--- config.mk ---
export PLATFORM = ihp-sg13g2
export DESIGN_NAME = traffic_scheduler
export DESIGN_NICKNAME = d
export VERILOG_FILES = /design/src/rtl/traffic_pkg.sv /design/src/rtl/traffic_lane_gen.sv /design/src/rtl/traffic_scheduler.sv
export SDC_FILE = /design/constraint.sdc
export NUM_CORES = 1
export LEC_CHECK = 0
export ABC_AREA = 0
export BUFFER_PORTS_ARGS = -buffer_cell sg13g2_buf_4
export CAP_MARGIN = 20
export CORE_ASPECT_RATIO = 1.2
export CORE_MARGIN = 35
export CORE_UTILIZATION = 46
export DETAILED_ROUTE_END_ITERATION = 7
export MAX_ROUTING_LAYER = Metal4
export PLACE_DENSITY = 0.69
export SYNTH_ARGS = -nofsm -noshare
export SYNTH_HDL_FRONTEND = slang
export SYNTH_SLANG_ARGS = --single-unit
--- constraint.sdc ---
create_clock -name i_clk -period 2.1 [get_ports i_clk]
set_input_delay 0.42 -clock i_clk [delete_from_list [all_inputs] [get_ports i_clk]]
set_output_delay 0.42 -clock i_clk [all_outputs]
set_load 0.02 [all_outputs]
--- src/rtl/traffic_pkg.sv ---
// rtl/traffic_pkg.sv - shared constants, tables and state type for the traffic scheduler
package traffic_pkg;

    typedef enum logic [1:0] {
        IDLE  = 2'd0,
        RUN   = 2'd1,
        CRASH = 2'd2
    } state_t;

    // Entry 3 repeats lane 0 so a raw 2-bit lane index can never select outside the road
    localparam logic [9:0] LANE_X [4] = '{10'd170, 10'd300, 10'd430, 10'd170};

    localparam logic [2:0] STEPS_PER_LEVEL [4] = '{3'd6, 3'd4, 3'd3, 3'd2};

    localparam logic [5:0] LVL1_MIN = 6'd10;
    localparam logic [5:0] LVL2_MIN = 6'd20;
    localparam logic [5:0] LVL3_MIN = 6'd35;

    function automatic logic [1:0] level_of(input logic [5:0] score);
        if (score < LVL1_MIN)      return 2'd0;
        else if (score < LVL2_MIN) return 2'd1;
        else if (score < LVL3_MIN) return 2'd2;
        else                       return 2'd3;
    endfunction

endpackage

--- src/rtl/traffic_lane_gen.sv ---
// rtl/traffic_lane_gen.sv - lane picker for new cars; RANDOM_LANE_EN selects LFSR, else round-robin
module traffic_lane_gen
    import traffic_pkg::*;
(
    input  logic       i_clk,
    input  logic       i_reset,
    input  logic       i_advance,
    input  logic       i_next,
    output logic [1:0] o_lane
);

`ifdef RANDOM_LANE_EN
    logic [2:0] r_lfsr;
    logic [1:0] r_last;
    logic [1:0] w_raw;
    logic [1:0] w_lane;

    assign w_raw  = (r_lfsr[1:0] == 2'd3) ? 2'd0 : r_lfsr[1:0];
    // Never repeat the previous lane back to back
    assign w_lane = (w_raw != r_last) ? w_raw : ((w_raw == 2'd2) ? 2'd0 : w_raw + 2'd1);
    assign o_lane = w_lane;

    always_ff @(posedge i_clk) begin
        if (i_reset) begin
            r_lfsr <= 3'b101;
            r_last <= 2'd3;
        end else begin
            if (i_advance) r_lfsr <= {r_lfsr[1:0], r_lfsr[2] ^ r_lfsr[1]};
            if (i_next)    r_last <= w_lane;
        end
    end
`else
    logic [1:0] r_rr;
    logic       w_unused;

    assign w_unused = i_advance;
    assign o_lane   = r_rr;

    always_ff @(posedge i_clk) begin
        if (i_reset)     r_rr <= 2'd0;
        else if (i_next) r_rr <= (r_rr == 2'd2) ? 2'd0 : r_rr + 2'd1;
    end
`endif

endmodule

--- src/rtl/traffic_scheduler.sv ---
// rtl/traffic_scheduler.sv - spawns, moves and retires traffic car slots; tracks score/level/crash
// Lane choice is random when RANDOM_LANE_EN is defined, round-robin otherwise.
module traffic_scheduler
    import traffic_pkg::*;
#(
    parameter int NUM_CARS  = 4,
    parameter int TICK_DIV  = 200000,
    parameter int STEP_PX   = 4,
    parameter int SCREEN_H  = 480,
    parameter int SPAWN_GAP = 100,
    parameter int MAX_SCORE = 50
) (
    input  logic                  i_clk,
    input  logic                  i_reset,
    input  logic                  i_start,
    input  logic                  i_collision,
    output logic [10*NUM_CARS-1:0] o_car_x,
    output logic [10*NUM_CARS-1:0] o_car_y,
    output logic [NUM_CARS-1:0]   o_car_en,
    output logic [5:0]            o_score,
    output logic [1:0]            o_level,
    output logic                  o_game_over
);

    localparam int         PW        = (TICK_DIV > 1) ? $clog2(TICK_DIV) : 1;
    localparam logic [PW-1:0] TICK_LAST = PW'(TICK_DIV - 1);
    localparam logic [9:0] Y_EXIT    = 10'(SCREEN_H);
    localparam logic [9:0] Y_GAP     = 10'(SPAWN_GAP);
    localparam logic [9:0] Y_STEP    = 10'(STEP_PX);
    localparam logic [6:0] SCORE_MAX = 7'(MAX_SCORE);

    state_t              r_state;
    state_t              w_next_state;
    logic [PW-1:0]       r_presc;
    logic [2:0]          r_step_cnt;
    logic [5:0]          r_score;
    logic [1:0]          r_level;
    logic                r_game_over;

    logic                w_run;
    logic                w_tick;
    logic                w_step_due;
    logic                w_step;
    logic                w_spawn_ok;
    logic                w_spawn;
    logic [1:0]          w_lane;
    logic [NUM_CARS-1:0] w_en;
    logic [NUM_CARS-1:0] w_exit;
    logic [NUM_CARS-1:0] w_blocking;
    logic [NUM_CARS-1:0] w_spawn_sel;
    logic [3:0]          w_exit_cnt;
    logic [6:0]          w_score_sum;
    logic [5:0]          w_score_next;

    always_ff @(posedge i_clk) begin
        if (i_reset) r_state <= IDLE;
        else         r_state <= w_next_state;
    end

    always_comb begin
        w_next_state = r_state;
        case (r_state)
            IDLE:    if (i_start) w_next_state = RUN;
            RUN:     if (i_collision) w_next_state = CRASH;
            CRASH:   w_next_state = CRASH;
            default: w_next_state = IDLE;
        endcase
    end

    assign w_run      = (r_state == RUN);
    assign w_tick     = w_run && (r_presc == TICK_LAST);
    assign w_step_due = w_tick && (r_step_cnt == STEPS_PER_LEVEL[r_level]);
    // A collision in the same cycle wins: the pending step is dropped
    assign w_step     = w_step_due && !i_collision;

    always_ff @(posedge i_clk) begin
        if (i_reset) begin
            r_presc    <= '0;
            r_step_cnt <= '0;
        end else if (w_run) begin
            r_presc <= (r_presc == TICK_LAST) ? '0 : r_presc + 1'b1;
            if (w_tick) r_step_cnt <= w_step_due ? 3'd0 : r_step_cnt + 3'd1;
        end
    end

    // Lowest clear bit of the pre-step enable vector is the spawn target
    assign w_spawn_sel = ~w_en & (w_en + 1'b1);
    assign w_spawn_ok  = ~|w_blocking;
    assign w_spawn     = w_step && w_spawn_ok && (w_spawn_sel != '0);

    always_comb begin
        w_exit_cnt = 4'd0;
        for (int i = 0; i < NUM_CARS; i++) w_exit_cnt = w_exit_cnt + {3'b000, w_exit[i]};
    end

    assign w_score_sum  = {1'b0, r_score} + {3'b000, w_exit_cnt};
    assign w_score_next = (w_score_sum > SCORE_MAX) ? SCORE_MAX[5:0] : w_score_sum[5:0];

    traffic_lane_gen u_lane_gen (
        .i_clk     (i_clk),
        .i_reset   (i_reset),
        .i_advance (w_run),
        .i_next    (w_spawn),
        .o_lane    (w_lane)
    );

    for (genvar g = 0; g < NUM_CARS; g++) begin : g_slot
        logic [9:0] r_x;
        logic [9:0] r_y;
        logic       r_en;

        assign w_en[g]       = r_en;
        assign w_exit[g]     = r_en && (r_y > Y_EXIT);
        assign w_blocking[g] = r_en && (r_y < Y_GAP);
        assign o_car_x[10*g +: 10] = r_x;
        assign o_car_y[10*g +: 10] = r_y;

        always_ff @(posedge i_clk) begin
            if (i_reset) begin
                r_x  <= LANE_X[0];
                r_y  <= 10'd0;
                r_en <= 1'b0;
            end else if (w_step) begin
                if (w_exit[g]) begin
                    r_en <= 1'b0;
                    r_y  <= 10'd0;
                end else if (r_en) begin
                    r_y <= r_y + Y_STEP;
                end else if (w_spawn && w_spawn_sel[g]) begin
                    r_en <= 1'b1;
                    r_y  <= 10'd0;
                    r_x  <= LANE_X[w_lane];
                end
            end
        end
    end

    always_ff @(posedge i_clk) begin
        if (i_reset) begin
            r_score     <= 6'd0;
            r_level     <= 2'd0;
            r_game_over <= 1'b0;
        end else begin
            if (w_step) r_score <= w_score_next;
            r_level     <= level_of(r_score);
            r_game_over <= (w_next_state == CRASH);
        end
    end

    assign o_car_en    = w_en;
    assign o_score     = r_score;
    assign o_level     = r_level;
    assign o_game_over = r_game_over;

endmodule

==> results of run 1 <==
kinds of logic (layout without fill, tap and decap cells):
kind of cell | count (synthesis) | in the layout | synth area share
simple gates | 246 | 246 | 0.281
buf+inv | 99 | 141 | 0.0867
compound gates | 75 | 75 | 0.0947
flops | 73 | 73 | 0.438
xor+xnor | 36 | 36 | 0.0641
mux | 15 | 15 | 0.0334
other cells | 2 | 109 | 0.00178
final timing paths:
kind | end | slack, ns | from
min reg2reg | r_presc[3] | 0.32 | r_presc[3]
min | g_slot[0].r_y[3] | 0.29 | i_reset
max | o_score[1] | 0.21 | r_presc[0]
max reg2reg | o_score[1] | 0.21 | r_presc[0]
synth_stat cells, types with 7 or more instances:
cell and instances:
a21oi_1 28, o21ai_1 22, xnor2_1 26, buf_1 69, nand4_1 13, inv_1 21, and2_1 32, or2_1 7
nor2_1 59, a221oi_1 9, xor2_1 10, a22oi_1 8, nand2_1 28, mux2_1 15, a21o_1 8, nand2b_1 7
nand3b_1 12, nor3_1 28, nor2b_1 15, buf_2 7, dfrbpq_1 73, nand3_1 14
final cells by class:
type	instances	area (sq um)
clock inverters	7	38.1
flip-flops and latches	73	3580
clock buffers	17	749
fillers	926	6720
multi-input cells	372	3860
repair buffers	96	1140
tie cells	109	791
inverters	21	114
flip-flops by register name, summed over array words and instances, names as in the netlist:
register and cells:
g_slot.r_x 8, r_state 2, r_presc 18, o_score 6
o_level 2, u_lane_gen.o_lane 2, g_slot.r_en 4, g_slot.r_y 28
r_step_cnt 3
per-stage QoR:
step                      total power [mW]  std cells
after floorplan                       2.00        653
after global routing                  3.74        695
after CTS                             3.66        691
after detailed placement              2.01        667
after global placement                2.01        667
final                                 3.63        695
where the power goes:
| part | switching, mW | internal (mW) | total (mW) |
|---|---|---|---|
| Combinational | 0.0808 | 0.0275 | 0.108 |
| Clock | 0.481 | 1.15 | 1.63 |
| Sequential | 0.0106 | 1.89 | 1.90 |
repair_timing:
action	4_1_cts	5_1_grt
hold buffers	0	0
setup endpoints to repair	0	3
setup buffers	0	4
gates resized for setup	0	0
metal layers:
| layer | vias to the layer above | GRT usage | wire length (um) |
|---|---|---|---|
| Metal5 | - | - | 0 |
| Metal4 | 0 | 0.000536 | 799 |
| Metal3 | 104 | 0.0868 | 7470 |
| Metal2 | 1728 | 0.152 | 9370 |
| Metal1 | 2052 | - | - |
==> flow_summary.toml, run 1 <==
[worst_setup_path]
cp_slowest_cell = "nor3_2"
rr_worst_depth = 9
path_buf_inv = 2
crit_family = "simple AND/OR/NAND/NOR gates"
cp_num_cells = 9
worstSetupPathType = "flip-flop to flip-flop"
max_stage_delay_ns = 0.28
crit_path_end_kind = "flip-flop"
path_common_cell = "buf_1"
arrival_ns = 2.07
startpoint_type = "flip-flop"
cp_max_fo = 7
crit_chain = "nand3_1 -> nor4_2 -> and2_1 -> nand4_1 -> nor3_2 -> buf_1 -> buf_1 -> nor3_1 -> or4_1"
worstPathRequired_ns = 2.27

[detailed_routing]
drc = 0
dr_total_vias = 3884
drtPass1Iterations = 5
finalWirelength_um = 17600
antenna_left = 0
post_drt_wl_per_cell_um = 25.4
via_per_inst = 5.59
drt_iter0_drc = 237

[clock_network]
cts_tree = "built"
cts.sinks = 73
htreeDepth = 4
cts_max_path_buffers = 2
numCtsBuffers = 17
clk_latency_ns = 0.30
path_clk_slew_ns = 0.03
root_buffer = "buf_8"

[min_path]
min_path_cells = 2
hold_path_class = "input pin to flip-flop"

[synthesis]
yosysSeqAreaShare = 0.438
yosys_warnings = 1
syn_avg_cell_area_sq_um = 14.9
ys_ff_latch = 73
synthCells = 546
synth_area_leader_cell = "dfrbpq_1"
synthTopCellsByArea = "dfrbpq_1, buf_1, nor2_1"
yosysTopAreaCellShare = 0.438
ys.flop_type = "dfrbpq_1"
netlist_area_sq_um = 8160
synth_cell_type_count = 34

[pwr]
powerDensity_nw_per_um2 = 354
peakVddDrop_uv = 5080
p_leak_nw = 475

[timing]
relSlewSlack = 0.816
drv_fanout = 1
rsz0062_at_grt = "false"
fin_hold_ws_ns = 0.293
fin_crit_sh = 0.901
slew_viol_final = 0
skew_ns = 0.00550
period_minus_slack_ns = 1.89
hold_viol = 0
finalWorstSetupSlack_ns = 0.208
max_freq_ghz = 0.529
finalSetupTns_ns = 0
worstMarginPinSlew_ns = 0.461
setup_viol = 0

[final_layout]
final_common_cell = "tiehi"
area_growth_pct = 25.8
fin_util = 0.604
final_nets = 694
mostFrequentLayoutCells = "tiehi, dfrbpq_1, buf_4"
drive_above_1_share = 0.128
fin_area_sq_um = 10300
diodes = 0

[run_status]
violations = "max-fanout violations"
status = "finished with violations"

[floorplan]
die_y_um = 216
dieArea_sq_um = 41400
taps = 0
core-area_sq_um = 17000
initial_core_util = 0.480
die_w_um = 192
rows = 37
io_pins = 97

[placement]
place_ws_ns = 0.159
dp_hpwl_um = 14300
placed_area_sq_um = 9450
portBuffers = 60
routabilityCongestion = 0.696

[global_route]
grt_pass1_vias = 3872
globalRouteOverflowTotal = 0
grt_max_degree = 17
grt_antenna_before_repair = 0
grtUsageTotal = 0.0803
grt_pass1_wl_um = 27000

[flow_run]
drv_cap = 0
Power figures use the tool's default switching activity.
==> run 2: changes to the inputs <==
--- a/config.mk
+++ b/config.mk
@@ -8,12 +8,15 @@
 export ABC_AREA = 0
 export BUFFER_PORTS_ARGS = -buffer_cell sg13g2_buf_4
 export CAP_MARGIN = 20
+export CELL_PAD_IN_SITES_DETAIL_PLACEMENT = 1
+export CELL_PAD_IN_SITES_GLOBAL_PLACEMENT = 1
 export CORE_ASPECT_RATIO = 1.2
 export CORE_MARGIN = 35
-export CORE_UTILIZATION = 46
+export CORE_UTILIZATION = 44
 export DETAILED_ROUTE_END_ITERATION = 7
+export GPL_ROUTABILITY_DRIVEN = 0
 export MAX_ROUTING_LAYER = Metal4
-export PLACE_DENSITY = 0.69
+export PLACE_DENSITY_LB_ADDON = 0.1
 export SYNTH_ARGS = -nofsm -noshare
 export SYNTH_HDL_FRONTEND = slang
 export SYNTH_SLANG_ARGS = --single-unit
==> flow_summary.toml, run 2 (synthesis results as in run 1) <==
[timing]
fin_crit_sh = 0.922
period_minus_slack_ns = 1.94
max_freq_ghz = 0.516
slew_viol_final = 0
worstMarginPinSlew_ns = 0.477
skew_ns = 0.00734
hold_viol = 0
finalSetupTns_ns = 0
relSlewSlack = 0.810
setup_viol = 0
drv_fanout = 1

[global_route]
grt_max_degree = 17
grt_pass1_vias = 4123
grt_pass1_wl_um = 29100
globalRouteOverflowTotal = 0
grt_antenna_before_repair = 0
grtUsageTotal = 0.0834

[run_status]
violations = "max-fanout violations"
status = "finished with violations"

[detailed_routing]
wl_metal3_um = 7240
antenna_left = 0
dr_wl_metal4_um = 490
top_layer = "Metal4"
drc = 0
route.layer.metal2.wl_um = 11300
post_drt_wl_per_cell_um = 27.0
dr_total_vias = 3908
drtPass1Iterations = 5
finalWirelength_um = 19100
drt_iter0_drc = 234
via_per_inst = 5.54

[pwr]
clkPwrFrac = 0.449
netSwitchingFraction = 0.158
power_frac_comb = 0.030
p_int_mw = 3.06
pwr-share-seq = 0.521
p_leak_nw = 454
power.switching_mw = 0.576
peakVddDrop_uv = 8750
powerDensity_nw_per_um2 = 352

[final_layout]
mostFrequentLayoutCells = "tiehi, dfrbpq_1, buf_4"
area_growth_pct = 26.7
reg_top3 = "g_slot.r_y: 28 flops, r_presc: 18 flops, g_slot.r_x: 8 flops"
top_register = "g_slot.r_y"
diodes = 0
drive_above_1_share = 0.126
largest_register_ffs = 28
fillers = 1212
final_nets = 704
final_common_cell = "tiehi"
fin_util = 0.581

[worst_setup_path]
startpoint_type = "flip-flop"
cp-endpoint = "g_slot[3].r_y[6]"
cp_slowest_cell = "nand4_1"
r2r_start = "r_presc[0]"
crit_path_end_kind = "flip-flop"
reg2reg_slack_ns = 0.16
path_buf_inv = 1
worstSetupPathType = "flip-flop to flip-flop"
r2r-end = "g_slot[3].r_y[6]"
crit_chain = "nand3_1 -> nor4_2 -> and2_1 -> nand4_1 -> nor4_2 -> buf_1 -> a22oi_1 -> nor3_2 -> mux2_1"
cp_num_cells = 9
rr_worst_depth = 9
max_stage_delay_ns = 0.24
worstPathRequired_ns = 2.27
crit_path_start = "r_presc[0]"
cp_max_fo = 7
path_common_cell = "nor4_2"
crit_family = "simple AND/OR/NAND/NOR gates"
arrival_ns = 2.11

[min_path]
hold_path_class = "flip-flop to flip-flop"

[clock_network]
path_clk_slew_ns = 0.03
clk_latency_ns = 0.30
cts.sinks = 73
cts_resized = 0
cts_tree = "built"
cts_max_path_buffers = 2
htreeDepth = 4
root_buffer = "buf_8"
numCtsBuffers = 17

[floorplan]
rows = 38
die_y_um = 219
initial_core_util = 0.459
core-area_sq_um = 17800
die_w_um = 194
io_pins = 97
taps = 0
dieArea_sq_um = 42600

[flow_run]
drv_cap = 0

[placement]
dp_hpwl_um = 15400
portBuffers = 60
[run 2: power by group through the flow]
stage | Sequential (mW) | Combinational [mW] | Clock (mW)
3_3_place_gp | 1.91 | 0.100 | 0
3_5_place_dp | 1.91 | 0.102 | 0
6_report | 1.90 | 0.110 | 1.63
2_1_floorplan | 1.91 | 0.0941 | 0
4_1_cts | 1.90 | 0.103 | 1.66
5_1_grt | 1.90 | 0.125 | 1.72
[run 2: layer usage]
metal,vias to the layer above,track usage
Metal5,-,-
Metal4,0,0
Metal3,86,0.0848
Metal2,1743,0.165
Metal1,2079,-
[run 2: layout make-up]
cell class | instances | area (sq um) | share of cell area
multi-input combinational | 372 | 3860 | 0.373
sequential | 73 | 3580 | 0.346
tie | 109 | 791 | 0.0765
clock buffer | 17 | 749 | 0.0725
timing repair buffer | 106 | 1210 | 0.117
inverter | 21 | 114 | 0.0111
clock inverter | 7 | 38.1 | 0.00369
[run 2: timing repair]
| item | CTS | global route |
|---|---|---|
| setup buffers | 0 | 9 |
| hold endpoints to repair | 0 | 0 |
| setup endpoints to repair | 0 | 13 |
| hold buffers | 0 | 0 |
[run 2: per-stage QoR]
stage	power, mW	setup slack, ns	cells	area [sq um]	hold WS (ns)
3_5_place_dp	2.01	0.0639	672	9480	0.316
4_1_cts	3.66	0.0304	696	10300	0.329
5_1_grt	3.74	-0.00972	705	10300	0.328
3_3_place_gp	2.01	0.158	672	9480	0.302
6_report	3.64	0.163	705	10300	0.321
2_1_floorplan	2.00	0.376	653	8930	0.298
[run 2: worst min-delay path by stage]
| stage | start | endpoint | slack (ns) | cells past startpoint |
|---|---|---|---|---|
| after detailed placement | r_presc[3] | r_presc[3] | 0.32 | 2 |
| after floorplan | r_presc[17] | r_presc[17] | 0.30 | 2 |
| after global routing | i_start | r_state[0] | 0.33 | 3 |
| after global placement | r_state[1] | r_state[0] | 0.30 | 1 |
| after CTS | r_presc[17] | r_presc[17] | 0.33 | 2 |
| final | r_presc[17] | r_presc[17] | 0.32 | 2 |
[run 2: tightest hold or removal path, stage by stage, from the launching register on]
cell,delay (ns)
dfrbpq_1,0.18
xnor2_1,0.08
nor2_1,0.03
==> run 3: changes to the inputs <==
--- a/config.mk
+++ b/config.mk
@@ -11,7 +11,7 @@
 export CELL_PAD_IN_SITES_DETAIL_PLACEMENT = 1
 export CELL_PAD_IN_SITES_GLOBAL_PLACEMENT = 1
 export CORE_ASPECT_RATIO = 1.2
-export CORE_MARGIN = 35
+export CORE_MARGIN = 25
 export CORE_UTILIZATION = 44
 export DETAILED_ROUTE_END_ITERATION = 7
 export GPL_ROUTABILITY_DRIVEN = 0
==> constraint.sdc (replaced) <==
create_clock -name i_clk -period 2.1 [get_ports i_clk]
set_input_delay 0.42 -clock i_clk [delete_from_list [all_inputs] [get_ports i_clk]]
set_output_delay 0.42 -clock i_clk [all_outputs]
set_load 0.1 [all_outputs]
==> flow_summary.toml, run 3 (synthesis results as in run 1) <==
[run_status]
status = "finished with violations"
violations = "max-fanout violations"

[global_route]
globalRouteOverflowTotal = 0
grt_antenna_before_repair = 0
grt_pass1_wl_um = 28800
grt_max_degree = 17
grtUsageTotal = 0.101
grt_pass1_vias = 4167

[pwr]
peakVddDrop_uv = 6580
clkPwrFrac = 0.436
pwr-share-seq = 0.505
power.switching_mw = 0.692
powerDensity_nw_per_um2 = 366
p_int_mw = 3.06
netSwitchingFraction = 0.184
p_leak_nw = 491
power_frac_comb = 0.059

[worst_setup_path]
max_stage_delay_ns = 0.24
path_buf_inv = 0
crit_chain = "nand4_1 -> nor3_2 -> xnor2_1 -> mux2_1 -> a21oi_1 -> a21oi_1 -> a21o_1 -> nor4_1"
crit_family = "simple AND/OR/NAND/NOR gates"
crit_path_end_kind = "flip-flop"
cp_max_fo = 5
rr_worst_depth = 8
cp_num_cells = 8
worstPathRequired_ns = 2.23
path_common_cell = "a21oi_1"
worstSetupPathType = "flip-flop to flip-flop"
cp_slowest_cell = "dfrbpq_1"
arrival_ns = 2.10
startpoint_type = "flip-flop"

[clock_network]
htreeDepth = 4
cts_setup_buffers = 0
cts.sinks = 73
path_clk_slew_ns = 0.03
cts_resized = 0
cts_tree = "built"
cts_max_path_buffers = 2
numCtsBuffers = 17
root_buffer = "buf_8"
holdBufCountCts = 0
clk_latency_ns = 0.30

[detailed_routing]
top_layer = "Metal4"
finalWirelength_um = 18300
route.layer.metal2.wl_um = 10800
antenna_left = 0
drtPass1Iterations = 4
via_per_inst = 5.64
post_drt_wl_per_cell_um = 26.3
drc = 0
wl_metal3_um = 7020
drt_iter0_drc = 205
dr_wl_metal4_um = 414
dr_total_vias = 3921

[final_layout]
largest_register_ffs = 28
top_register = "g_slot.r_y"
fin_area_sq_um = 10300
reg_top3 = "g_slot.r_y: 28 flops, r_presc: 18 flops, g_slot.r_x: 8 flops"
fillers = 1237
multiInputGateArea_sq_um = 3860
final_common_cell = "tiehi"
final_nets = 694
mostFrequentLayoutCells = "tiehi, dfrbpq_1, buf_4"
diodes = 0
area_growth_pct = 25.8
drive_above_1_share = 0.129
regArea_sq_um = 3580

[timing]
finalSetupTns_ns = 0
rsz0062_at_grt = "true"
relSlewSlack = 0.840
period_minus_slack_ns = 1.97
hold_viol = 0
setup_viol = 0
skew_ns = 0.00548
fin_crit_sh = 0.936
max_freq_ghz = 0.508
drv_fanout = 1
worstMarginPinSlew_ns = 0.401
slew_viol_final = 0

[floorplan]
dieArea_sq_um = 34700
taps = 0
core-area_sq_um = 18300
die_w_um = 174
io_pins = 97
rows = 39
initial_core_util = 0.447
die_y_um = 199

[min_path]
min_path_cells = 2
hold_path_class = "flip-flop to flip-flop"

[placement]
placed_area_sq_um = 9470
portBuffers = 60
dp_hpwl_um = 14900

[flow_run]
drv_cap = 0
-- run 3: cell count changes in the layout (fill, tap and decap cells not counted) --
| cell | delta |
|---|---|
| buf_2 | +1 |
| buf_1 | -11 |
-- run 3: tightest hold or removal path, stage by stage, from the launching register on --
cell      delay [ns]
dfrbpq_1        0.20
a21oi_1         0.06
nor2_1          0.03
-- run 3: cell type report --
class | instances | area share
Clock inverter | 7 | 0.00371
Clock buffer | 17 | 0.0730
Tie cell | 109 | 0.0771
Timing Repair Buffer | 96 | 0.111
Inverter | 21 | 0.0111
Multi-Input combinational cell | 372 | 0.376
Sequential cell | 73 | 0.348
-- run 3: final timing paths --
kind                    startpoint               end  slack (ns)
hold / removal    g_slot[2].r_y[8]  g_slot[2].r_y[8]        0.32
setup reg to reg  g_slot[2].r_y[7]        o_score[2]        0.13
setup / recovery  g_slot[2].r_y[7]        o_score[2]        0.13
hold reg to reg   g_slot[2].r_y[8]  g_slot[2].r_y[8]        0.32
-- run 3: power by group through the flow --
stage / clock network (mW) / registers (mW) / logic (mW)
floorplan: 0 / 1.92 / 0.193
global route: 1.72 / 1.90 / 0.236
detailed placement: 0 / 1.91 / 0.214
CTS: 1.67 / 1.90 / 0.215
global placement: 0 / 1.91 / 0.212
finish: 1.64 / 1.90 / 0.223
-- run 3: metal layers --
metal	global-route usage	vias up
Metal2	0.203	1798
Metal3	0.0989	66
Metal1	-	2057
Metal4	0.00156	0
Metal5	-	-
-- run 3: through the flow --
stage | setup WS (ns) | hold slack, ns | std cells | utilization | power, mW
after floorplan | 0.118 | 0.298 | 653 | - | 2.12
after CTS | 0.132 | 0.319 | 694 | 0.562 | 3.78
after global routing | -0.0750 | 0.317 | 695 | 0.562 | 3.85
after global placement | 0.265 | 0.305 | 670 | 0.519 | 2.12
after detailed placement | 0.120 | 0.318 | 670 | 0.519 | 2.13
final | 0.133 | 0.323 | 695 | 0.562 | 3.76
